<file path="src/rtl/tmp_alert_pkg.sv">
// Shared encodings and helpers for the multichannel temperature alert block:
// alert FSM states, fault-queue depth decode and resolution masking.
package tmp_alert_pkg;

    typedef enum logic [1:0] {
        ST_NORMAL  = 2'd0,
        ST_TRIP_HI = 2'd1,
        ST_WAIT_LO = 2'd2,
        ST_TRIP_LO = 2'd3
    } alert_state_e;

    localparam logic MODE_CMP = 1'b0;
    localparam logic MODE_INT = 1'b1;
    localparam logic POL_LOW  = 1'b0;
    localparam logic POL_HIGH = 1'b1;

    localparam int MAX_TEMP_W = 12;

    function automatic logic [2:0] fault_depth(input logic [1:0] f);
        case (f)
            2'b00:   return 3'd1;
            2'b01:   return 3'd2;
            2'b10:   return 3'd4;
            default: return 3'd6;
        endcase
    endfunction

    // Keeps (9 + r) MSBs of a temp_w-bit sample; narrow inputs are never over-masked.
    function automatic logic [MAX_TEMP_W-1:0] res_mask(input int temp_w, input logic [1:0] r);
        int n;
        n = temp_w - 9 - int'(r);
        if (n < 0) n = 0;
        return {MAX_TEMP_W{1'b1}} << n;
    endfunction

endpackage

</file>
<file path="src/rtl/tmp_alert_channel.sv">
// One temperature channel: resolution masking, signed threshold compare,
// fault queue, comparator/interrupt alert FSM and saturating over-temp counter.
module tmp_alert_channel
    import tmp_alert_pkg::*;
#(
    parameter int TEMP_W = 12,
    parameter int CNT_W  = 8
) (
    input  logic              clk_i,
    input  logic              rst_ni,
    input  logic              tick_i,
    input  logic              ack_i,
    input  logic              clr_i,
    input  logic              tm_i,
    input  logic [1:0]        f_i,
    input  logic [1:0]        r_i,
    input  logic [TEMP_W-1:0] temp_i,
    input  logic [TEMP_W-1:0] t_high_i,
    input  logic [TEMP_W-1:0] t_low_i,
    output logic [TEMP_W-1:0] result_o,
    output logic              alert_o,
    output logic [CNT_W-1:0]  count_o
);

    alert_state_e          state_q, state_d, trip_st;
    logic [2:0]            fc_q, fc_d, fc_inc, depth;
    logic [MAX_TEMP_W-1:0] mask;
    logic [TEMP_W-1:0]     sample, result_q;
    logic [CNT_W-1:0]      count_q;
    logic                  hi, lo, watch, qual;

    assign mask   = res_mask(TEMP_W, r_i);
    assign sample = temp_i & mask[TEMP_W-1:0];
    assign hi     = $signed(sample) >= $signed(t_high_i);
    assign lo     = $signed(sample) <  $signed(t_low_i);
    assign depth  = fault_depth(f_i);
    assign fc_inc = fc_q + 3'd1;

    always_ff @(posedge clk_i or negedge rst_ni) begin
        if (!rst_ni) begin
            state_q <= ST_NORMAL;
            fc_q    <= '0;
        end else begin
            state_q <= state_d;
            fc_q    <= fc_d;
        end
    end

    // watch marks states that advance on a run of qualifying samples;
    // interrupt-mode trip states only leave on an acknowledge.
    always_comb begin
        state_d = state_q;
        fc_d    = fc_q;
        trip_st = state_q;
        watch   = 1'b0;
        qual    = 1'b0;
        case (state_q)
            ST_NORMAL: begin
                watch   = 1'b1;
                qual    = hi;
                trip_st = ST_TRIP_HI;
            end
            ST_TRIP_HI: begin
                if (tm_i == MODE_CMP) begin
                    watch   = 1'b1;
                    qual    = lo;
                    trip_st = ST_NORMAL;
                end else if (ack_i) begin
                    state_d = ST_WAIT_LO;
                end
            end
            ST_WAIT_LO: begin
                watch   = 1'b1;
                qual    = lo;
                trip_st = ST_TRIP_LO;
            end
            ST_TRIP_LO: begin
                if (tm_i == MODE_INT && ack_i) state_d = ST_NORMAL;
            end
            default: state_d = ST_NORMAL;
        endcase
        if (tick_i && watch) begin
            if (!qual) begin
                fc_d = '0;
            end else if (fc_inc >= depth) begin
                state_d = trip_st;
                fc_d    = '0;
            end else begin
                fc_d = fc_inc;
            end
        end
        if (clr_i) begin
            state_d = ST_NORMAL;
            fc_d    = '0;
        end
    end

    always_comb begin
        alert_o = (state_q == ST_TRIP_HI) || (state_q == ST_TRIP_LO);
    end

    always_ff @(posedge clk_i or negedge rst_ni) begin
        if (!rst_ni) begin
            result_q <= '0;
            count_q  <= '0;
        end else if (tick_i) begin
            result_q <= sample;
            if (hi && count_q != {CNT_W{1'b1}}) count_q <= count_q + 1'b1;
        end
    end

    assign result_o = result_q;
    assign count_o  = count_q;

endmodule

</file>
<file path="src/rtl/tmp_alert_multichannel.sv">
// N-channel temperature alert core: conversion timer (continuous / one-shot),
// per-channel alert slices, read-select mux, acknowledge demux and Alert pin.
module tmp_alert_multichannel
    import tmp_alert_pkg::*;
#(
    parameter int N_CH        = 4,
    parameter int TEMP_W      = 12,
    parameter int CNT_W       = 8,
    parameter int CONV_CYCLES = 8
) (
    input  logic                                Clk,
    input  logic                                RST,
    input  logic [N_CH*TEMP_W-1:0]              Temp_In,
    input  logic [TEMP_W-1:0]                   T_High,
    input  logic [TEMP_W-1:0]                   T_Low,
    input  logic                                Cfg_OS,
    input  logic [1:0]                          Cfg_R,
    input  logic [1:0]                          Cfg_F,
    input  logic                                Cfg_POL,
    input  logic                                Cfg_TM,
    input  logic                                Cfg_SD,
    input  logic [$clog2(N_CH > 1 ? N_CH : 2)-1:0] Rd_Sel,
    input  logic                                Rd_Ack,
    output logic [15:0]                         Data,
    output logic [N_CH-1:0]                     Alert_Vec,
    output logic                                Alert,
    output logic [N_CH*CNT_W-1:0]               Alert_Count,
    output logic                                Conv_Done,
    output logic                                Busy
);

    localparam int            CW       = $clog2(CONV_CYCLES);
    localparam logic [CW-1:0] CNT_LAST = CW'(CONV_CYCLES - 1);

    logic [CW-1:0]                 cnt_q, cnt_d;
    logic                          busy_q, busy_d, tick;
    logic                          done_q, alert_q;
    logic                          tm_q;
    logic [1:0]                    f_q;
    logic                          clr;
    logic [N_CH-1:0]               ack_vec, alert_vec;
    logic [N_CH-1:0][TEMP_W-1:0]   results;

    // In shutdown the counter times a pending one-shot instead of free-running;
    // leaving shutdown abandons any pending one-shot and restarts the period.
    always_comb begin
        cnt_d  = cnt_q;
        busy_d = busy_q;
        tick   = 1'b0;
        if (!Cfg_SD) begin
            if (busy_q) begin
                busy_d = 1'b0;
                cnt_d  = '0;
            end else if (cnt_q == CNT_LAST) begin
                cnt_d = '0;
                tick  = 1'b1;
            end else begin
                cnt_d = cnt_q + 1'b1;
            end
        end else if (busy_q) begin
            if (cnt_q == CNT_LAST) begin
                cnt_d  = '0;
                busy_d = 1'b0;
                tick   = 1'b1;
            end else begin
                cnt_d = cnt_q + 1'b1;
            end
        end else begin
            cnt_d  = '0;
            busy_d = Cfg_OS;
        end
    end

    assign clr = (Cfg_TM != tm_q) || (Cfg_F != f_q);

    always_ff @(posedge Clk or negedge RST) begin
        if (!RST) begin
            cnt_q   <= '0;
            busy_q  <= 1'b0;
            done_q  <= 1'b0;
            alert_q <= 1'b1;
            tm_q    <= 1'b0;
            f_q     <= 2'b00;
        end else begin
            cnt_q   <= cnt_d;
            busy_q  <= busy_d;
            done_q  <= tick;
            alert_q <= (Cfg_POL == POL_HIGH) ? |alert_vec : ~|alert_vec;
            tm_q    <= Cfg_TM;
            f_q     <= Cfg_F;
        end
    end

    always_comb begin
        ack_vec = '0;
        if (Rd_Ack && int'(Rd_Sel) < N_CH) ack_vec[Rd_Sel] = 1'b1;
    end

    for (genvar i = 0; i < N_CH; i++) begin : g_ch
        tmp_alert_channel #(
            .TEMP_W (TEMP_W),
            .CNT_W  (CNT_W)
        ) u_ch (
            .clk_i    (Clk),
            .rst_ni   (RST),
            .tick_i   (tick),
            .ack_i    (ack_vec[i]),
            .clr_i    (clr),
            .tm_i     (Cfg_TM),
            .f_i      (Cfg_F),
            .r_i      (Cfg_R),
            .temp_i   (Temp_In[i*TEMP_W +: TEMP_W]),
            .t_high_i (T_High),
            .t_low_i  (T_Low),
            .result_o (results[i]),
            .alert_o  (alert_vec[i]),
            .count_o  (Alert_Count[i*CNT_W +: CNT_W])
        );
    end

    always_comb begin
        Data = '0;
        if (int'(Rd_Sel) < N_CH) Data = {results[Rd_Sel], {(16-TEMP_W){1'b0}}};
    end

    assign Alert_Vec = alert_vec;
    assign Alert     = alert_q;
    assign Conv_Done = done_q;
    assign Busy      = busy_q;

endmodule

</file>
<file path="config.mk">
export PLATFORM = asap7
export DESIGN_NAME = tmp_alert_multichannel
export DESIGN_NICKNAME = d
export VERILOG_FILES = /design/src/rtl/tmp_alert_pkg.sv /design/src/rtl/tmp_alert_channel.sv /design/src/rtl/tmp_alert_multichannel.sv
export SDC_FILE = /design/constraint.sdc
export NUM_CORES = 1
export LEC_CHECK = 0
export ABC_AREA = 1
export ABC_CLOCK_PERIOD_IN_PS = 290
export BUFFER_PORTS_ARGS = -buffer_cell BUFx4_ASAP7_75t_R
export CELL_PAD_IN_SITES_DETAIL_PLACEMENT = 0
export CELL_PAD_IN_SITES_GLOBAL_PLACEMENT = 2
export CORE_ASPECT_RATIO = 1.25
export CORE_MARGIN = 1
export CORE_UTILIZATION = 38
export CORNER = BC
export DETAILED_ROUTE_END_ITERATION = 7
export HOLD_SLACK_MARGIN = 8.0
export PLACE_DENSITY_LB_ADDON = 0.1
export SYNTH_ARGS = -nofsm -noshare
export SYNTH_HDL_FRONTEND = slang
export SYNTH_HIERARCHICAL = 1
export SYNTH_MINIMUM_KEEP_SIZE = 0
export SYNTH_SLANG_ARGS = --single-unit
export TNS_END_PERCENT = 20
</file>
<file path="constraint.sdc">
# times in ps, capacitances in fF
create_clock -name Clk -period 290 [get_ports Clk]
set_input_delay 14.5 -clock Clk [delete_from_list [all_inputs] [get_ports Clk]]
set_output_delay 14.5 -clock Clk [all_outputs]
set_load 2 [all_outputs]
</file>
# --- Word-level counts from Yosys, hierarchy flattened ---
# Index checks and enable logic that the tools add are counted.
totals:
  reg_bits: 109
  wordCells: 207
op_classes:
  n_addsub: 10
  order_cmp: 15
  n_eq_ne: 29
  shifts: 1
  n_mux: 85
  bitwise_logic: 4
  n_reduce_logical: 41
op_table:
  columns: ["operator", "n"]
  rows:
  - ["2-to-1 mux 3 bit", 20]
  - ["2-to-1 mux 2 bit", 29]
  - ["AND 12 bit", 4]
  - [">= comparator 12 bit", 4]
  - ["less-than comparator 12 bit", 4]
  - ["adder 8 x 1 -> 8 bit (second input constant)", 4]
  - ["less-than comparator 32 x 1 -> 1 bit (second input constant)", 1]
  - ["2-to-1 mux 32 bit", 1]
  - ["!= test 8 bit (second input constant)", 4]
  - ["left shift 12 x 32 -> 12 bit (first input constant)", 1]
  - ["!= test 7 bit (second input constant)", 4]
  - ["binary-select mux 12 bit (select 2 bit)", 1]
  - ["!= test 6 bit (second input constant)", 4]
  - ["one-hot mux 2 bit (3 select lines)", 4]
  - ["equality test 2 bit (second input constant)", 9]
  - ["one-hot mux 2 bit (2 select lines)", 4]
  - ["AND reduction 2 bit", 8]
  - ["adder 3 x 1 -> 3 bit (second input constant)", 5]
  - ["2-to-1 mux 1 bit", 14]
  - ["logical AND 1 bit", 13]
  - [">= comparator 3 bit", 4]
  - ["2-to-1 mux 12 bit", 1]
  - ["one-hot mux 1 bit (3 select lines)", 4]
  - ["equality test 2 x 1 -> 1 bit (second input constant)", 5]
  - ["16 further kinds", 33]

# --- Longest topological paths before layout ---
# Gate-level depths: netlist (run 1).
logic_depth:
  depth_word: 12
  mapped_depth: 12
  mapped_depth_nobuf: 12

# --- Cells and area by module ---
# The synthesis (run 1) kept the hierarchy.
modules_own_cells:
  columns: ["module", "n_inst", "cells_each", "area_per_inst_um2"]
  rows:
  - ["tmp_alert_channel at g_ch[1].u_ch ...", 3, 264, 31.376]
  - ["tmp_alert_channel at g_ch[0].u_ch", 1, 256, 31.595]
  - ["tmp_alert_multichannel", 1, 166, 18.560]

# --- Worst setup path after synthesis (run 1) ---
# Ideal clock, no wire load.
synth_path:
  path_type: "flip-flop to flip-flop"
  startpoint: "reg g_ch[1].u_ch.count_q[1]"
  endpoint: "reg g_ch[1].u_ch.count_q[6]"
  t_arrival_ps: 203.0
  required_ps: 275.3
  setup_slack_ps: 72.3
  path_stages_with_launch: 10
  path_buffers: 0
  period_less_slack_ps: 217.7
  cell_sequence: "DFFASRHQNx1 > NOR2x2 > NAND2x2 > NOR2x1 > AND2x4 > NAND2x2 > NOR2x1 > AO21x2 > OR4x1 > XOR2x2"
synth_via:
  elab_chain_cells: 3
  word_cells_on_any_way: 4
  cone_classes: "add/sub (1); eq/ne (1); reduce/logical (2)"
synth_rtl:
  columns: ["item", "line", "rtl"]
  rows:
  - ["from (decl)", "tmp_alert_channel.sv:29", "logic [CNT_W-1:0] count_q;"]
  - ["from (signal assigned)", "tmp_alert_channel.sv:108", "if (hi && count_q != {CNT_W{1'b1}}) count_q <= count_q + 1'b1;"]
  - ["parallel branches: the longest is 3 deep, another holds adder 8 x 1 -> 8 bit", null, null]
# Several ways; the timed one is not identified.
# A chain may end at the register's enable or synchronous reset.

# --- Worst setup path in the final report (run 1) ---
layout_path:
  startpoint: "reg cnt_q[0]"
  endpoint: "reg g_ch[1].u_ch.fc_q[2]"
layout_via:
  elab_chain_cells: 6
  word_cells_on_any_way: 7
  cone_classes: "eq/ne (1); mux (4); reduce/logical (2)"
layout_rtl:
  columns: ["item", "line", "rtl"]
  rows:
  - ["from (decl)", "tmp_alert_multichannel.sv:35", "logic [CW-1:0] cnt_q, cnt_d;"]
  - ["from (signal assigned)", "tmp_alert_multichannel.sv:85", "cnt_q <= cnt_d;"]
  - ["equality test 3 bit (*)", "tmp_alert_multichannel.sv:54, tmp_alert_multichannel.sv:61", null]
  - ["2-to-1 mux 1 bit (*)", "tmp_alert_multichannel.sv:54, tmp_alert_multichannel.sv:61", null]
  - ["2-to-1 mux 1 bit, on equally long branches", "tmp_alert_multichannel.sv:51, tmp_alert_multichannel.sv:60", null]
  - ["2-to-1 mux 1 bit (*)", "tmp_alert_multichannel.sv:50", "if (!Cfg_SD) begin"]
  - ["via tick", "tmp_alert_multichannel.sv:36", "logic busy_q, busy_d, tick;"]
  - ["logical AND 1 bit (*)", "tmp_alert_channel.sv:82", "if (tick_i && watch) begin"]
  - ["nonzero test 2 bit (no source line) (*)", null, null]
  - ["to (signal assigned)", "tmp_alert_channel.sv:42", "fc_q <= '0;"]
  - ["to (signal assigned)", "tmp_alert_channel.sv:45", "fc_q <= fc_d;"]
  - ["to (decl)", "tmp_alert_channel.sv:26", "logic [2:0] fc_q, fc_d, fc_inc, depth;"]
# The timed path passes the listed nets; every way through them passes the cells marked *.

==> metrics.md, run 1 <==
| Metric | Value |
|---|---|
| CTS tree | `built` |
| Chip width | `19.4 µm` |
| Peak supply drop | `3030 µV` |
| Via count | `roughly 10k` |
| Yosys reg bits | `about 110` |
| Vias in the first global route | `slightly below 10k` |
| Final Slew Violations | `0` |
| Commonest cells in the netlist | `258 x INVx1, 170 x NOR2x1, 113 x OAI21x1, 109 x DFFASRHQNx1, 102 x NAND2x1` |
| # fillers | `2175` |
| Crit path kind | `reg2reg` |
| All-Layer GR Usage | `under 10%` |
| Pwr Density | `about 11000 nW/µm²` |
| Post-synth ARST share | `100%` |
| Core area | `376 µm²` |
| First drt pass iteration count | `5` |
| Max Cap Violations | `0` |
| Peak Freq | `3.85 GHz` |
| Crit path max-delay family | `simple AND/OR/NAND/NOR gates` |
| Num CTS Buffers | `9` |
| First-pass GRT wire length | `around 5100 µm` |
| Unrepaired setup endpoints after global routing | `false` |
| Latest clock arrival within the worst-skew pair | `between 40 and 50 ps` |
| Outcome | `complete, no violations` |
| CP max-delay cell | `DFFASRHQNx1` |
| Fin Clk Skew | `3.40 ps` |
| Area delta synth->final | `21.5%` |
| Post-CTS Setup Bufs | `0` |
| Clock buffer depth | `2` |
| Syn. warnings | `36` |
| Cells after Synth | `between 1k and 1.5k` |
| Synth Flop Type | `DFFASRHQNx1` |
| Final Core Density | `between 40% and 50%` |
| Top-Level Pins | `140` |
| Crit-path cells | `NOR3x1, AND2x2, INVx1, NOR2x1, NOR2x1, OR3x1, OAI21x1` |
| Nets | `1633` |
| Post-synth top area cell | `DFFASRHQNx1` |
| DRC violations left | `0` |
| Crit-path max cell delay | `~55 ps` |
| Buf/Inv on CP | `1` |
| Worst path required time | `321 ps` |
| Worst slack at placement | `33.9 ps` |
| # H-tree levels | `3` |
| Worst relative slew slack | `around 44%` |
| Maximum fanout along the worst path | `14` |
| I/O Buffers | `about 140` |
| Storage cell area | `between 40 and 50 µm²` |
| DR iter-0 viols | `154` |
| Dpl hpwl | `2630 µm` |
| CP dominant cell by count | `NOR2x1` |
| Inst Count DP | `1593` |
| Setup slack after layout | `30.4 ps` |
| Top-area cell type share of the netlist area | `28.6%` |
| Vias per cell | `about 6.1` |
| Fin. Hold Viols | `0` |
| Fin crit share | `between 80% and 90%` |
| Endpoints failing setup | `0` |
| Setup TNS | `0 ps` |
| M4 Usage GRT | `just over 2%` |
| Per-cell routed wire length | `1.91 µm` |
| Worst Tran Pin Value | `between 150 and 200 ps` |
| CTS clk-pin slew, worst paths | `17 ps` |
| Final ANT Viol Nets | `0` |
| Cell Rows | `80` |
| Most frequent cell after synthesis | `INVx1` |
| Crit path DAT | `291 ps` |
| Grt M2 use | `a little over a fifth` |
| Netlist cell types | `39` |
| Root buf cell | `BUFx8` |
| Area of the mapped netlist | `144 µm²` |
| Startpoint Class | `flip-flop` |
| Largest net degree at the start of global routing | `52` |
| Initial Util | `between 30 and 40%` |
| Ant. Diodes | `0` |
| Final GP Congestion | `0.551` |
| Synth area leaders | `DFFASRHQNx1 29%, NOR2x1 10%, OAI21x1 9.1%` |
| Busiest grt layer | `M2` |
| Final WL | `3280 µm` |
| Worst hold path type | `in2reg` |
| Avg Cell Area, Syn | `roughly 0.12 µm²` |
| Period minus WS final | `260 ps` |
| Die area | `462 µm²` |
| Crit end category | `flip-flop` |
| Share of cells above drive strength 1 | `between 30% and 40%` |
| Multi-input logic area | `87.3 µm²` |
| M3 Use GR | `17.0%` |
| Post-Layout Cell Count | `1713` |
| Reg2reg setup slack | `30 ps` |
| Gr ovfl total | `0` |
| Total clock sinks | `roughly 110` |
| Die height | `around 24 µm` |
| Leak pwr | `105 nW` |
| Sequential share of the synthesized area | `28.6%` |
[area by class of cell]
class                           count  share of cell area, %
Clock buffer                       10                   1.03
Inverter                          271                   6.93
Tie cell                          113                   2.82
Tap cell                          160                   2.66
Sequential cell                   109                   23.6
Timing Repair Buffer              244                   12.5
Multi-Input combinational cell    800                   49.8
Clock inverter                      6                  0.707
[worst reg2reg max path, delay by kind of cell (launching register included)]
kind | cells | stage delay [ps]
buffers and inverters | 1 | 42
AND/OR/NAND/NOR | 5 | 138
AO/OA/AOI/OAI | 1 | 10
flip-flops | 1 | 55
[flip-flops by register name, summed over array words and instances, names as in the netlist]
| register | count |
|---|---|
| g_ch.u_ch/count_o | 32 |
| g_ch.u_ch/state_q | 8 |
| tm_q | 1 |
| Conv_Done | 1 |
| Alert | 1 |
| g_ch.u_ch/fc_q | 12 |
| g_ch.u_ch/result_o | 48 |
| Busy | 1 |
| f_q | 2 |
| cnt_q | 3 |
[layer usage]
| metal | routed length, µm | vias up |
|---|---|---|
| M3 | 1510 | 379 |
| M2 | 1460 | 5809 |
| M1 | - | 4206 |
| M6 | 0 | 0 |
| M4 | 199 | 70 |
| M5 | 107 | 0 |
| M7 | 0 | - |
[path summary, 6_finish.rpt]
kind,to,cells after the start,startpoint
worst max-delay path,g_ch[1].u_ch/fc_q[2]$_DFFE_PN0P_,7,cnt_q[0]$_DFF_PN0_
worst min-delay path,g_ch[0].u_ch/result_o[1]$_DFFE_PN0P_,5,Temp_In[1]
worst max register to register,g_ch[1].u_ch/fc_q[2]$_DFFE_PN0P_,7,cnt_q[0]$_DFF_PN0_
worst min register to register,g_ch[2].u_ch/count_o[5]$_DFFE_PN0P_,1,g_ch[2].u_ch/count_o[5]$_DFFE_PN0P_
max in group asynchronous,g_ch[0].u_ch/count_o[6]$_DFFE_PN0P_,5,RST
min in group asynchronous,Alert$_DFF_PN1_,5,RST
[layout by cell type (no fill, tap or decap), types with 5 or more instances in the layout]
master / synthesis / routed
XNOR2x2: 25 / 25
BUFx2: 12 / 104
NAND2x2: 32 / 32
OR2x2: 20 / 20
NOR3x1: 5 / 5
NAND2x1: 102 / 102
DFFASRHQNx1: 109 / 109
OA21x2: 10 / 10
NOR2x1: 170 / 170
AO21x1: 64 / 64
NAND3x1: 19 / 19
BUFx8: 0 / 9
BUFx4: 0 / 135
AND2x4: 5 / 5
AOI21x1: 57 / 57
OAI21x1: 113 / 113
XNOR2x1: 6 / 6
INVx2: 9 / 9
XOR2x1: 16 / 16
NOR2x2: 11 / 11
INVx1: 258 / 258
AND3x1: 27 / 27
OAI22x1: 8 / 8
XOR2x2: 37 / 37
AND2x2: 48 / 48
AOI22x1: 6 / 6
TIEHIx1: 5 / 109
[report_power, final]
part	total [mW]	switching (mW)	leakage [nW]	internal, mW
combinational	0.792	0.414	90.3	0.378
clock	0.409	0.227	2.08	0.181
sequential	0.657	0.0742	12.7	0.583
[kinds of logic after synthesis]
logic type	share of synthesized area, %
simple gates	30.6
compound gates	20.1
buf+inv	10.7
flops	28.6
other cells	0.182
fa+ha+maj	0.182
xor+xnor	9.56
[repair_timing]
| item | CTS | global route |
|---|---|---|
| hold buffers | 104 | 0 |
| gates resized for setup | 0 | 0 |
| endpoints found under the hold margin | 104 | 0 |
[metrics by stage]
step	total power [mW]	hold WS [ps]	area, µm²
floorplan	1.26	-11.3	149
global placement	1.43	25.8	165
global route	1.93	9.28	175
finish	1.86	11.5	175
detailed placement	1.44	25.9	165
CTS	1.88	8.90	175
Note: power is estimated with default switching activity, not from simulation.
==> inputs of run 2 (changes only) <==
--- a/config.mk
+++ b/config.mk
@@ -11,7 +11,7 @@
 export CELL_PAD_IN_SITES_DETAIL_PLACEMENT = 0
 export CELL_PAD_IN_SITES_GLOBAL_PLACEMENT = 2
 export CORE_ASPECT_RATIO = 1.25
-export CORE_MARGIN = 1
+export CORE_MARGIN = 0.75
 export CORE_UTILIZATION = 38
 export CORNER = BC
 export DETAILED_ROUTE_END_ITERATION = 7
@@ -19,7 +19,5 @@
 export PLACE_DENSITY_LB_ADDON = 0.1
 export SYNTH_ARGS = -nofsm -noshare
 export SYNTH_HDL_FRONTEND = slang
-export SYNTH_HIERARCHICAL = 1
-export SYNTH_MINIMUM_KEEP_SIZE = 0
 export SYNTH_SLANG_ARGS = --single-unit
 export TNS_END_PERCENT = 20
==> metrics.md, run 2 <==
| Metric | Value |
|---|---|
| Fin crit share | `79.3%` |
| Worst relative slew slack | `33.5%` |
| Post-synthesis compound-gate area fraction | `between 10% and 20%` |
| Fin Clk Skew | `3.26 ps` |
| Gr ovfl total | `0` |
| Total clock sinks | `109` |
| # resized after CTS | `0` |
| Crit path kind | `reg2reg` |
| Sequential power share | `37.9%` |
| Final Core Density | `47.9%` |
| Final GP Congestion | `0.558` |
| Pwr Density | `10100 nW/µm²` |
| Endpoints failing setup | `0` |
| CTS clk-pin slew, worst paths | `between 20 and 25 ps` |
| Setup TNS | `0 ps` |
| Synth area leaders | `DFFASRHQNx1 32%, NOR2x1 10%, NAND2x1 7.3%` |
| Area delta synth->final | `24.5%` |
| Largest family of logic cells by synthesized area | `simple AND/OR/NAND/NOR gates` |
| Commonest cells in the netlist | `202 x INVx1, 154 x NOR2x1, 109 x DFFASRHQNx1, 109 x NAND2x1, 70 x AO21x1` |
| First-pass GRT wire length | `approximately 4800 µm` |
| Maximum fanout along the worst path | `47` |
| Startpoint Class | `flip-flop` |
| CP startpoint | `cnt_q[1]$_DFF_PN0_` |
| Netlist cell types | `39` |
| Commonest cells after routing, fill and taps aside | `202 x INVx1, 153 x NOR2x1, 151 x BUFx2, 144 x BUFx4` |
| # H-tree levels | `3` |
| Most common cell after layout, fill and taps aside | `INVx1` |
| Cells after Synth | `around 1.1k` |
| Post-synth ARST share | `100%` |
| Worst path required time | `331 ps` |
| Via count | `9609` |
| Dpl hpwl | `2420 µm` |
| Unrepaired setup endpoints after global routing | `false` |
| Share of cells above drive strength 1 | `34.6%` |
| Avg Cell Area, Syn | `0.123 µm²` |
| Chip width | `18.1 µm` |
| All-Layer GR Usage | `around a tenth` |
| Outcome | `complete, no violations` |
| Crit path max-delay family | `simple AND/OR/NAND/NOR gates` |
| Leak pwr | `93.0 nW` |
| Top-Level Pins | `140` |
| Wire length on M3 | `1690 µm` |
| M4 Wirelength | `~160 µm` |
| Fin. Hold Viols | `0` |
| Sw frac | `roughly 36%` |
| Yosys reg bits | `109` |
| Period minus WS final | `230 ps` |
| Synth Flop Type | `DFFASRHQNx1` |
| Root buf cell | `BUFx4` |
| Core area | `340 µm²` |
| # fillers | `2007` |
| Peak supply drop | `5030 µV` |
| DR iter-0 viols | `166` |
| DRC violations left | `0` |
| Initial Util | `38.5%` |
| Crit path DAT | `271 ps` |
| CP max-delay cell | `DFFASRHQNx1` |
| Post-synthesis adder-cell area fraction | `2.10%` |
| Die height | `roughly 22 µm` |
| Vias per cell | `6.05` |
| Final ANT Viol Nets | `0` |
| Peak Freq | `4.35 GHz` |
| Clock share of power | `17.9%` |
| Routed length on M2 | `1190 µm` |
| FF-to-FF Start | `cnt_q[1]$_DFF_PN0_` |
| Simple-Gate Fraction of Synth Area | `24.5%` |
| Num CTS Buffers | `9` |
| Largest net degree at the start of global routing | `55` |
| Flip-flop count of the largest register after layout | `48` |
| Crit-path max cell delay | `47 ps` |
| Top-area cell type share of the netlist area | `31.6%` |
| Post-synthesis xor/xnor area fraction | `~12%` |
| Nets | `1518` |
| Post-synth top area cell | `DFFASRHQNx1` |
| Worst hold path type | `in2reg` |
| CTS tree | `built` |
| Per-cell routed wire length | `1.97 µm` |
| Die area | `403 µm²` |
| Clock buffer depth | `2` |
| I/O Buffers | `135` |
| Vias in the first global route | `a little over 9k` |
| Internal | `1.05 mW` |
| CP dominant cell by count | `NOR2x1` |
| Sequential share of the synthesized area | `31.6%` |
| Worst Tran Pin Value | `approximately 210 ps` |
| Switching power | `0.592 mW` |
| Max Cap Violations | `0` |
| Final Slew Violations | `0` |
| Ant. Diodes | `0` |
| Area of the mapped netlist | `131 µm²` |
| Crit-path cells | `NOR2x1, NAND2x1, NOR2x2, BUFx3, NOR2x1, AO21x1, BUFx2` |
| Combinational Power Share | `44.2%` |
| Syn. warnings | `1` |
| Final WL | `3120 µm` |
| Hold Path Origin | `Temp_In[38]` |
| Latest clock arrival within the worst-skew pair | `51 ps` |
| Most frequent cell after synthesis | `INVx1` |
| First drt pass iteration count | `3` |
| Buf/Inv on CP | `2` |
| Crit end category | `flip-flop` |
| Reg2reg setup slack | `around 60 ps` |
| Cell Rows | `76` |
## run 2: cell count changes after synthesis, moves of 14 or more
cell,before,now
OAI21x1,113,54
INVx1,258,202
NAND2x2,32,9
BUFx2,12,34
MAJx2,2,21
NOR2x1,170,154
OR2x2,20,4
XNOR2x2,25,41
AND2x2,48,33
AO22x1,0,14
## run 2: path summary, 6_finish.rpt
kind / end / cells after the start
setup / recovery: g_ch[0].u_ch.result_o[7]$_DFFE_PN0P_ / 7
hold reg to reg: g_ch[1].u_ch.count_o[6]$_DFFE_PN0P_ / 1
hold / removal: g_ch[3].u_ch.result_o[2]$_DFFE_PN0P_ / 5
max in group asynchronous: cnt_q[2]$_DFF_PN0_ / 5
min in group asynchronous: Alert$_DFF_PN1_ / 5
setup reg to reg: g_ch[0].u_ch.result_o[7]$_DFFE_PN0P_ / 7
## run 2: cell families (layout without fill, tap and decap cells)
| kind of cell | Yosys count | after routing |
|---|---|---|
| DFF | 109 | 109 |
| buffers and inverters | 257 | 515 |
| other | 2 | 113 |
| and+or+nand+nor | 350 | 350 |
| AOI/OAI and AO/OA | 229 | 229 |
| xor gates and xnor gates | 98 | 98 |
| adders and majority gates | 21 | 21 |
## run 2: stage by stage
stage	cells	total power, mW	hold slack, ps	area (µm²)	setup WS, ps
global placement	1423	1.27	24.8	151	66.1
detailed placement	1423	1.27	25.1	151	64.6
finish	1587	1.65	10.3	163	60.1
global route	1587	1.71	8.96	163	48.0
floorplan	1177	1.11	-11.3	136	73.3
CTS	1584	1.66	8.10	163	62.7
## run 2: tightest hold or removal path, stage by stage
cell	delay, ps
BUFx2	11
BUFx4	17
OAI21x1	8
INVx1	9
AO21x1	15
## run 2: layout make-up
| type | count | area (µm²) | area share [%] |
|---|---|---|---|
| multi-input combinational | 698 | 76.2 | 46.8 |
| clock inverter | 3 | 0.262 | 0.161 |
| inverter | 210 | 9.30 | 5.71 |
| tie | 113 | 4.94 | 3.03 |
| timing repair buffer | 292 | 25.4 | 15.6 |
| tap | 152 | 4.43 | 2.72 |
| sequential | 109 | 41.3 | 25.3 |
| clock buffer | 10 | 1.15 | 0.707 |
## run 2: layer usage
layer | GRT usage (%) | up-vias | share of wire [%]
M5 | 2.40 | 0 | 2.5
M2 | 20.7 | 5271 | 38
M3 | 21.5 | 367 | 54
M1 | - | 3884 | -
M7 | 0 | - | 0
M4 | 1.88 | 87 | 5.2
M6 | 0 | 0 | 0
## run 2: timing repair
action	CTS	global route
endpoints found under the setup margin	0	0
hold buffers	148	3
endpoints found under the hold margin	116	3
setup buffers	0	0
## run 2: power by group through the flow
stage	registers [mW]	logic [mW]	clock network (mW)
final	0.624	0.727	0.295
after global routing	0.630	0.764	0.319
after CTS	0.624	0.730	0.305
after detailed placement	0.638	0.631	0
after global placement	0.638	0.630	0
after floorplan	0.631	0.480	0
==> inputs of run 3 (changes only) <==
--- a/config.mk
+++ b/config.mk
@@ -5,14 +5,14 @@
 export SDC_FILE = /design/constraint.sdc
 export NUM_CORES = 1
 export LEC_CHECK = 0
-export ABC_AREA = 1
-export ABC_CLOCK_PERIOD_IN_PS = 290
+export ABC_AREA = 0
+export ABC_CLOCK_PERIOD_IN_PS = 210
 export BUFFER_PORTS_ARGS = -buffer_cell BUFx4_ASAP7_75t_R
 export CELL_PAD_IN_SITES_DETAIL_PLACEMENT = 0
 export CELL_PAD_IN_SITES_GLOBAL_PLACEMENT = 2
 export CORE_ASPECT_RATIO = 1.25
 export CORE_MARGIN = 0.75
-export CORE_UTILIZATION = 38
+export CORE_UTILIZATION = 35
 export CORNER = BC
 export DETAILED_ROUTE_END_ITERATION = 7
 export HOLD_SLACK_MARGIN = 8.0
==> constraint.sdc (replaced) <==
# times in ps, capacitances in fF
create_clock -name Clk -period 210 [get_ports Clk]
set_input_delay 10.5 -clock Clk [delete_from_list [all_inputs] [get_ports Clk]]
set_output_delay 10.5 -clock Clk [all_outputs]
set_load 2 [all_outputs]
==> metrics.md, run 3 <==
| Metric | Value |
|---|---|
| Post-synth ARST share | `100%` |
| Peak Freq | `4.60 GHz` |
| Dpl hpwl | `around 2600 µm` |
| Synth area leaders | `DFFASRHQNx1 35%, XNOR2x2 8.1%, AO21x1 8.0%` |
| Final ANT Viol Nets | `0` |
| Ant. Diodes | `0` |
| Peak supply drop | `approximately 4500 µV` |
| Worst Tran Pin Value | `between 100 and 150 ps` |
| Startpoint Class | `flip-flop` |
| Crit-path cells | `XNOR2x2, OR2x6, AO21x1, AO21x1, AO211x2, OA21x2, OR2x2, OAI22x1` |
| Clock buffer depth | `2` |
| Power Total | `2.17 mW` |
| Flip-flop count of the largest register after layout | `48` |
| Vias per cell | `6.48` |
| Synth Flop Type | `DFFASRHQNx1` |
| Fin. Hold Viols | `0` |
| Worst path required time | `roughly 250 ps` |
| Unrepaired setup endpoints after global routing | `true` |
| Endpoints failing setup | `9` |
| DRC violations left | `0` |
| Vias in the first global route | `around 9.3k` |
| Final Slew Violations | `0` |
| Fin Clk Skew | `between 4 and 5 ps` |
| CP dominant cell by count | `AO21x1` |
| Commonest cells in the netlist | `117 x INVx1, 109 x AO21x1, 109 x DFFASRHQNx1, 60 x XNOR2x2, 53 x NAND2x1` |
| Initial Util | `35.3%` |
| Top-Level Pins | `140` |
| CTS clk-pin slew, worst paths | `24 ps` |
| Root buf cell | `BUFx4` |
| Setup slack after layout | `-7.36 ps` |
| Cells after Synth | `between 800 and 900` |
| Nets | `1444` |
| # H-tree levels | `3` |
| DR iter-0 viols | `146` |
| Share of cells above drive strength 1 | `a little under half` |
| Most frequent cell after synthesis | `INVx1` |
| Final WL | `3240 µm` |
| Top-area cell type share of the netlist area | `34.6%` |
| Latest clock arrival within the worst-skew pair | `approximately 54 ps` |
| Via count | `approximately 9.8k` |
| I/O Buffers | `135` |
| Worst hold path type | `in2reg` |
| Die area | `399 µm²` |
| Avg Cell Area, Syn | `0.133 µm²` |
| Largest net degree at the start of global routing | `35` |
| Area delta synth->final | `35.7%` |
| M4 Wirelength | `136 µm` |
| Crit end category | `flip-flop` |
| Sequential share of the synthesized area | `34.6%` |
| Gr ovfl total | `0` |
| Leak pwr | `96.1 nW` |
| Pwr Density | `between 10000 and 15000 nW/µm²` |
| Num CTS Buffers | `9` |
| Core area | `338 µm²` |
| Area of the mapped netlist | `119 µm²` |
| First drt pass iteration count | `4` |
| Cell Rows | `76` |
| Chip width | `approximately 18 µm` |
| CTS tree | `built` |
| Period minus WS final | `217 ps` |
| Routed length on M2 | `between 1000 and 1500 µm` |
| Outcome | `finished with violations` |
| Worst relative slew slack | `68.0%` |
| Final GP Congestion | `~0.54` |
| Post-synth top area cell | `DFFASRHQNx1` |
| Commonest cells after routing, fill and taps aside | `144 x BUFx4, 140 x BUFx3, 117 x INVx1, 112 x BUFx2` |
| Most common cell after layout, fill and taps aside | `BUFx4` |
| All-Layer GR Usage | `approximately a tenth` |
| Crit-path max cell delay | `between 40 and 50 ps` |
| Die height | `~22 µm` |
| First-pass GRT wire length | `4920 µm` |
| Per-cell routed wire length | `2.13 µm` |
| Netlist cell types | `53` |
| Syn. warnings | `1` |
| Crit path DAT | `257 ps` |
| Failing checks | `setup timing` |
| Max Cap Violations | `0` |
| Setup TNS | `-26.8 ps` |
| Highest routed metal layer | `M5` |
| Wire length on M3 | `1830 µm` |
| Fin crit share | `104%` |
| CP max-delay cell | `DFFASRHQNx1` |
| Maximum fanout along the worst path | `5` |
| Yosys reg bits | `109` |
| Crit path kind | `reg2reg` |
| Total clock sinks | `109` |
[run 3: cell count changes after synthesis, moves of 15 or more]
| cell | previous run | this run |
|---|---|---|
| AOI21x1 | 46 | 6 |
| XNOR2x2 | 41 | 60 |
| INVx1 | 202 | 117 |
| AND4x1 | 1 | 18 |
| XOR2x2 | 47 | 7 |
| NOR2x1 | 154 | 50 |
| AND2x2 | 33 | 50 |
| OAI21x1 | 54 | 25 |
| NAND2x1 | 109 | 53 |
| OA211x2 | 0 | 41 |
| AO21x1 | 70 | 109 |
| OR3x1 | 3 | 34 |
| MAJx2 | 21 | 6 |
[run 3: cells by family (layout without fill, tap and decap cells)]
logic type | after synthesis | after routing | synth area share, %
and+or+nand+nor | 258 | 258 | 20.2
adders and majority gates | 6 | 6 | 0.660
AOI/OAI and AO/OA | 270 | 270 | 25.7
DFF | 109 | 109 | 34.6
buffers and inverters | 174 | 531 | 8.29
xor gates and xnor gates | 77 | 77 | 10.5
other | 2 | 113 | 0.0733
[run 3: what timing repair did]
| action | CTS | global route |
|---|---|---|
| setup buffers | 4 | 1 |
| endpoints found under the hold margin | 169 | 3 |
| setup endpoints to repair | 28 | 35 |
| hold buffers | 110 | 2 |
| resized for setup | 5 | 1 |
| pin swaps | 6 | 11 |
[run 3: path summary, 6_finish.rpt]
path / startpoint / to / slack, ps / depth (start not counted)
max: Busy$_DFF_PN0_ / g_ch[2].u_ch.fc_q[2]$_DFFE_PN0P_ / -7 / 8
min: Temp_In[15] / g_ch[1].u_ch.result_o[3]$_DFFE_PN0P_ / 12 / 5
max reg2reg: Busy$_DFF_PN0_ / g_ch[2].u_ch.fc_q[2]$_DFFE_PN0P_ / -7 / 8
min reg2reg: g_ch[2].u_ch.result_o[0]$_DFFE_PN0P_ / g_ch[2].u_ch.result_o[0]$_DFFE_PN0P_ / 40 / 1
max in group asynchronous: RST / Alert$_DFF_PN1_ / 121 / 6
min in group asynchronous: RST / g_ch[3].u_ch.count_o[5]$_DFFE_PN0P_ / 18 / 6
[run 3: metal layers]
layer	track usage, %	up-vias
M2	20.2	5514
M6	0	0
M3	23.7	366
M4	1.66	86
M7	0	-
M1	-	3858
M5	2.46	0
[run 3: worst max-delay path, delay by kind of cell (launching register included)]
kind             cells  cell delay (ps)
flip-flops           1               48
AND/OR/NAND/NOR      2               43
XOR/XNOR             1               29
AO/OA/AOI/OAI        5               79
[run 3: stage by stage]
step	setup WS [ps]	hold WS [ps]	std cells	utilization, %	instance area, µm²
2_1_floorplan	-22.1	-15.3	1007	-	125
3_3_place_gp	-19.3	21.6	1383	44.7	151
3_5_place_dp	-20.0	21.7	1383	44.7	151
4_1_cts	-5.06	8.09	1513	47.9	162
5_1_grt	-11.3	8.66	1516	47.9	162
6_report	-7.36	11.9	1516	47.9	162
[run 3: final cells by class]
cell class                      instances  area [µm²]
Fill cell                            1908         176
Multi-Input combinational cell        611        68.4
Sequential cell                       109        41.3
Timing Repair Buffer                  397        35.7
Inverter                              118        5.23
Tie cell                              113        4.94
Tap cell                              152        4.43
Clock buffer                           11        1.33
Clock inverter                          5       0.700
[run 3: power by group]
| part | internal (mW) | switching, mW |
|---|---|---|
| combinational | 0.499 | 0.382 |
| sequential | 0.748 | 0.0730 |
| clock | 0.176 | 0.287 |
| total | 1.42 | 0.743 |
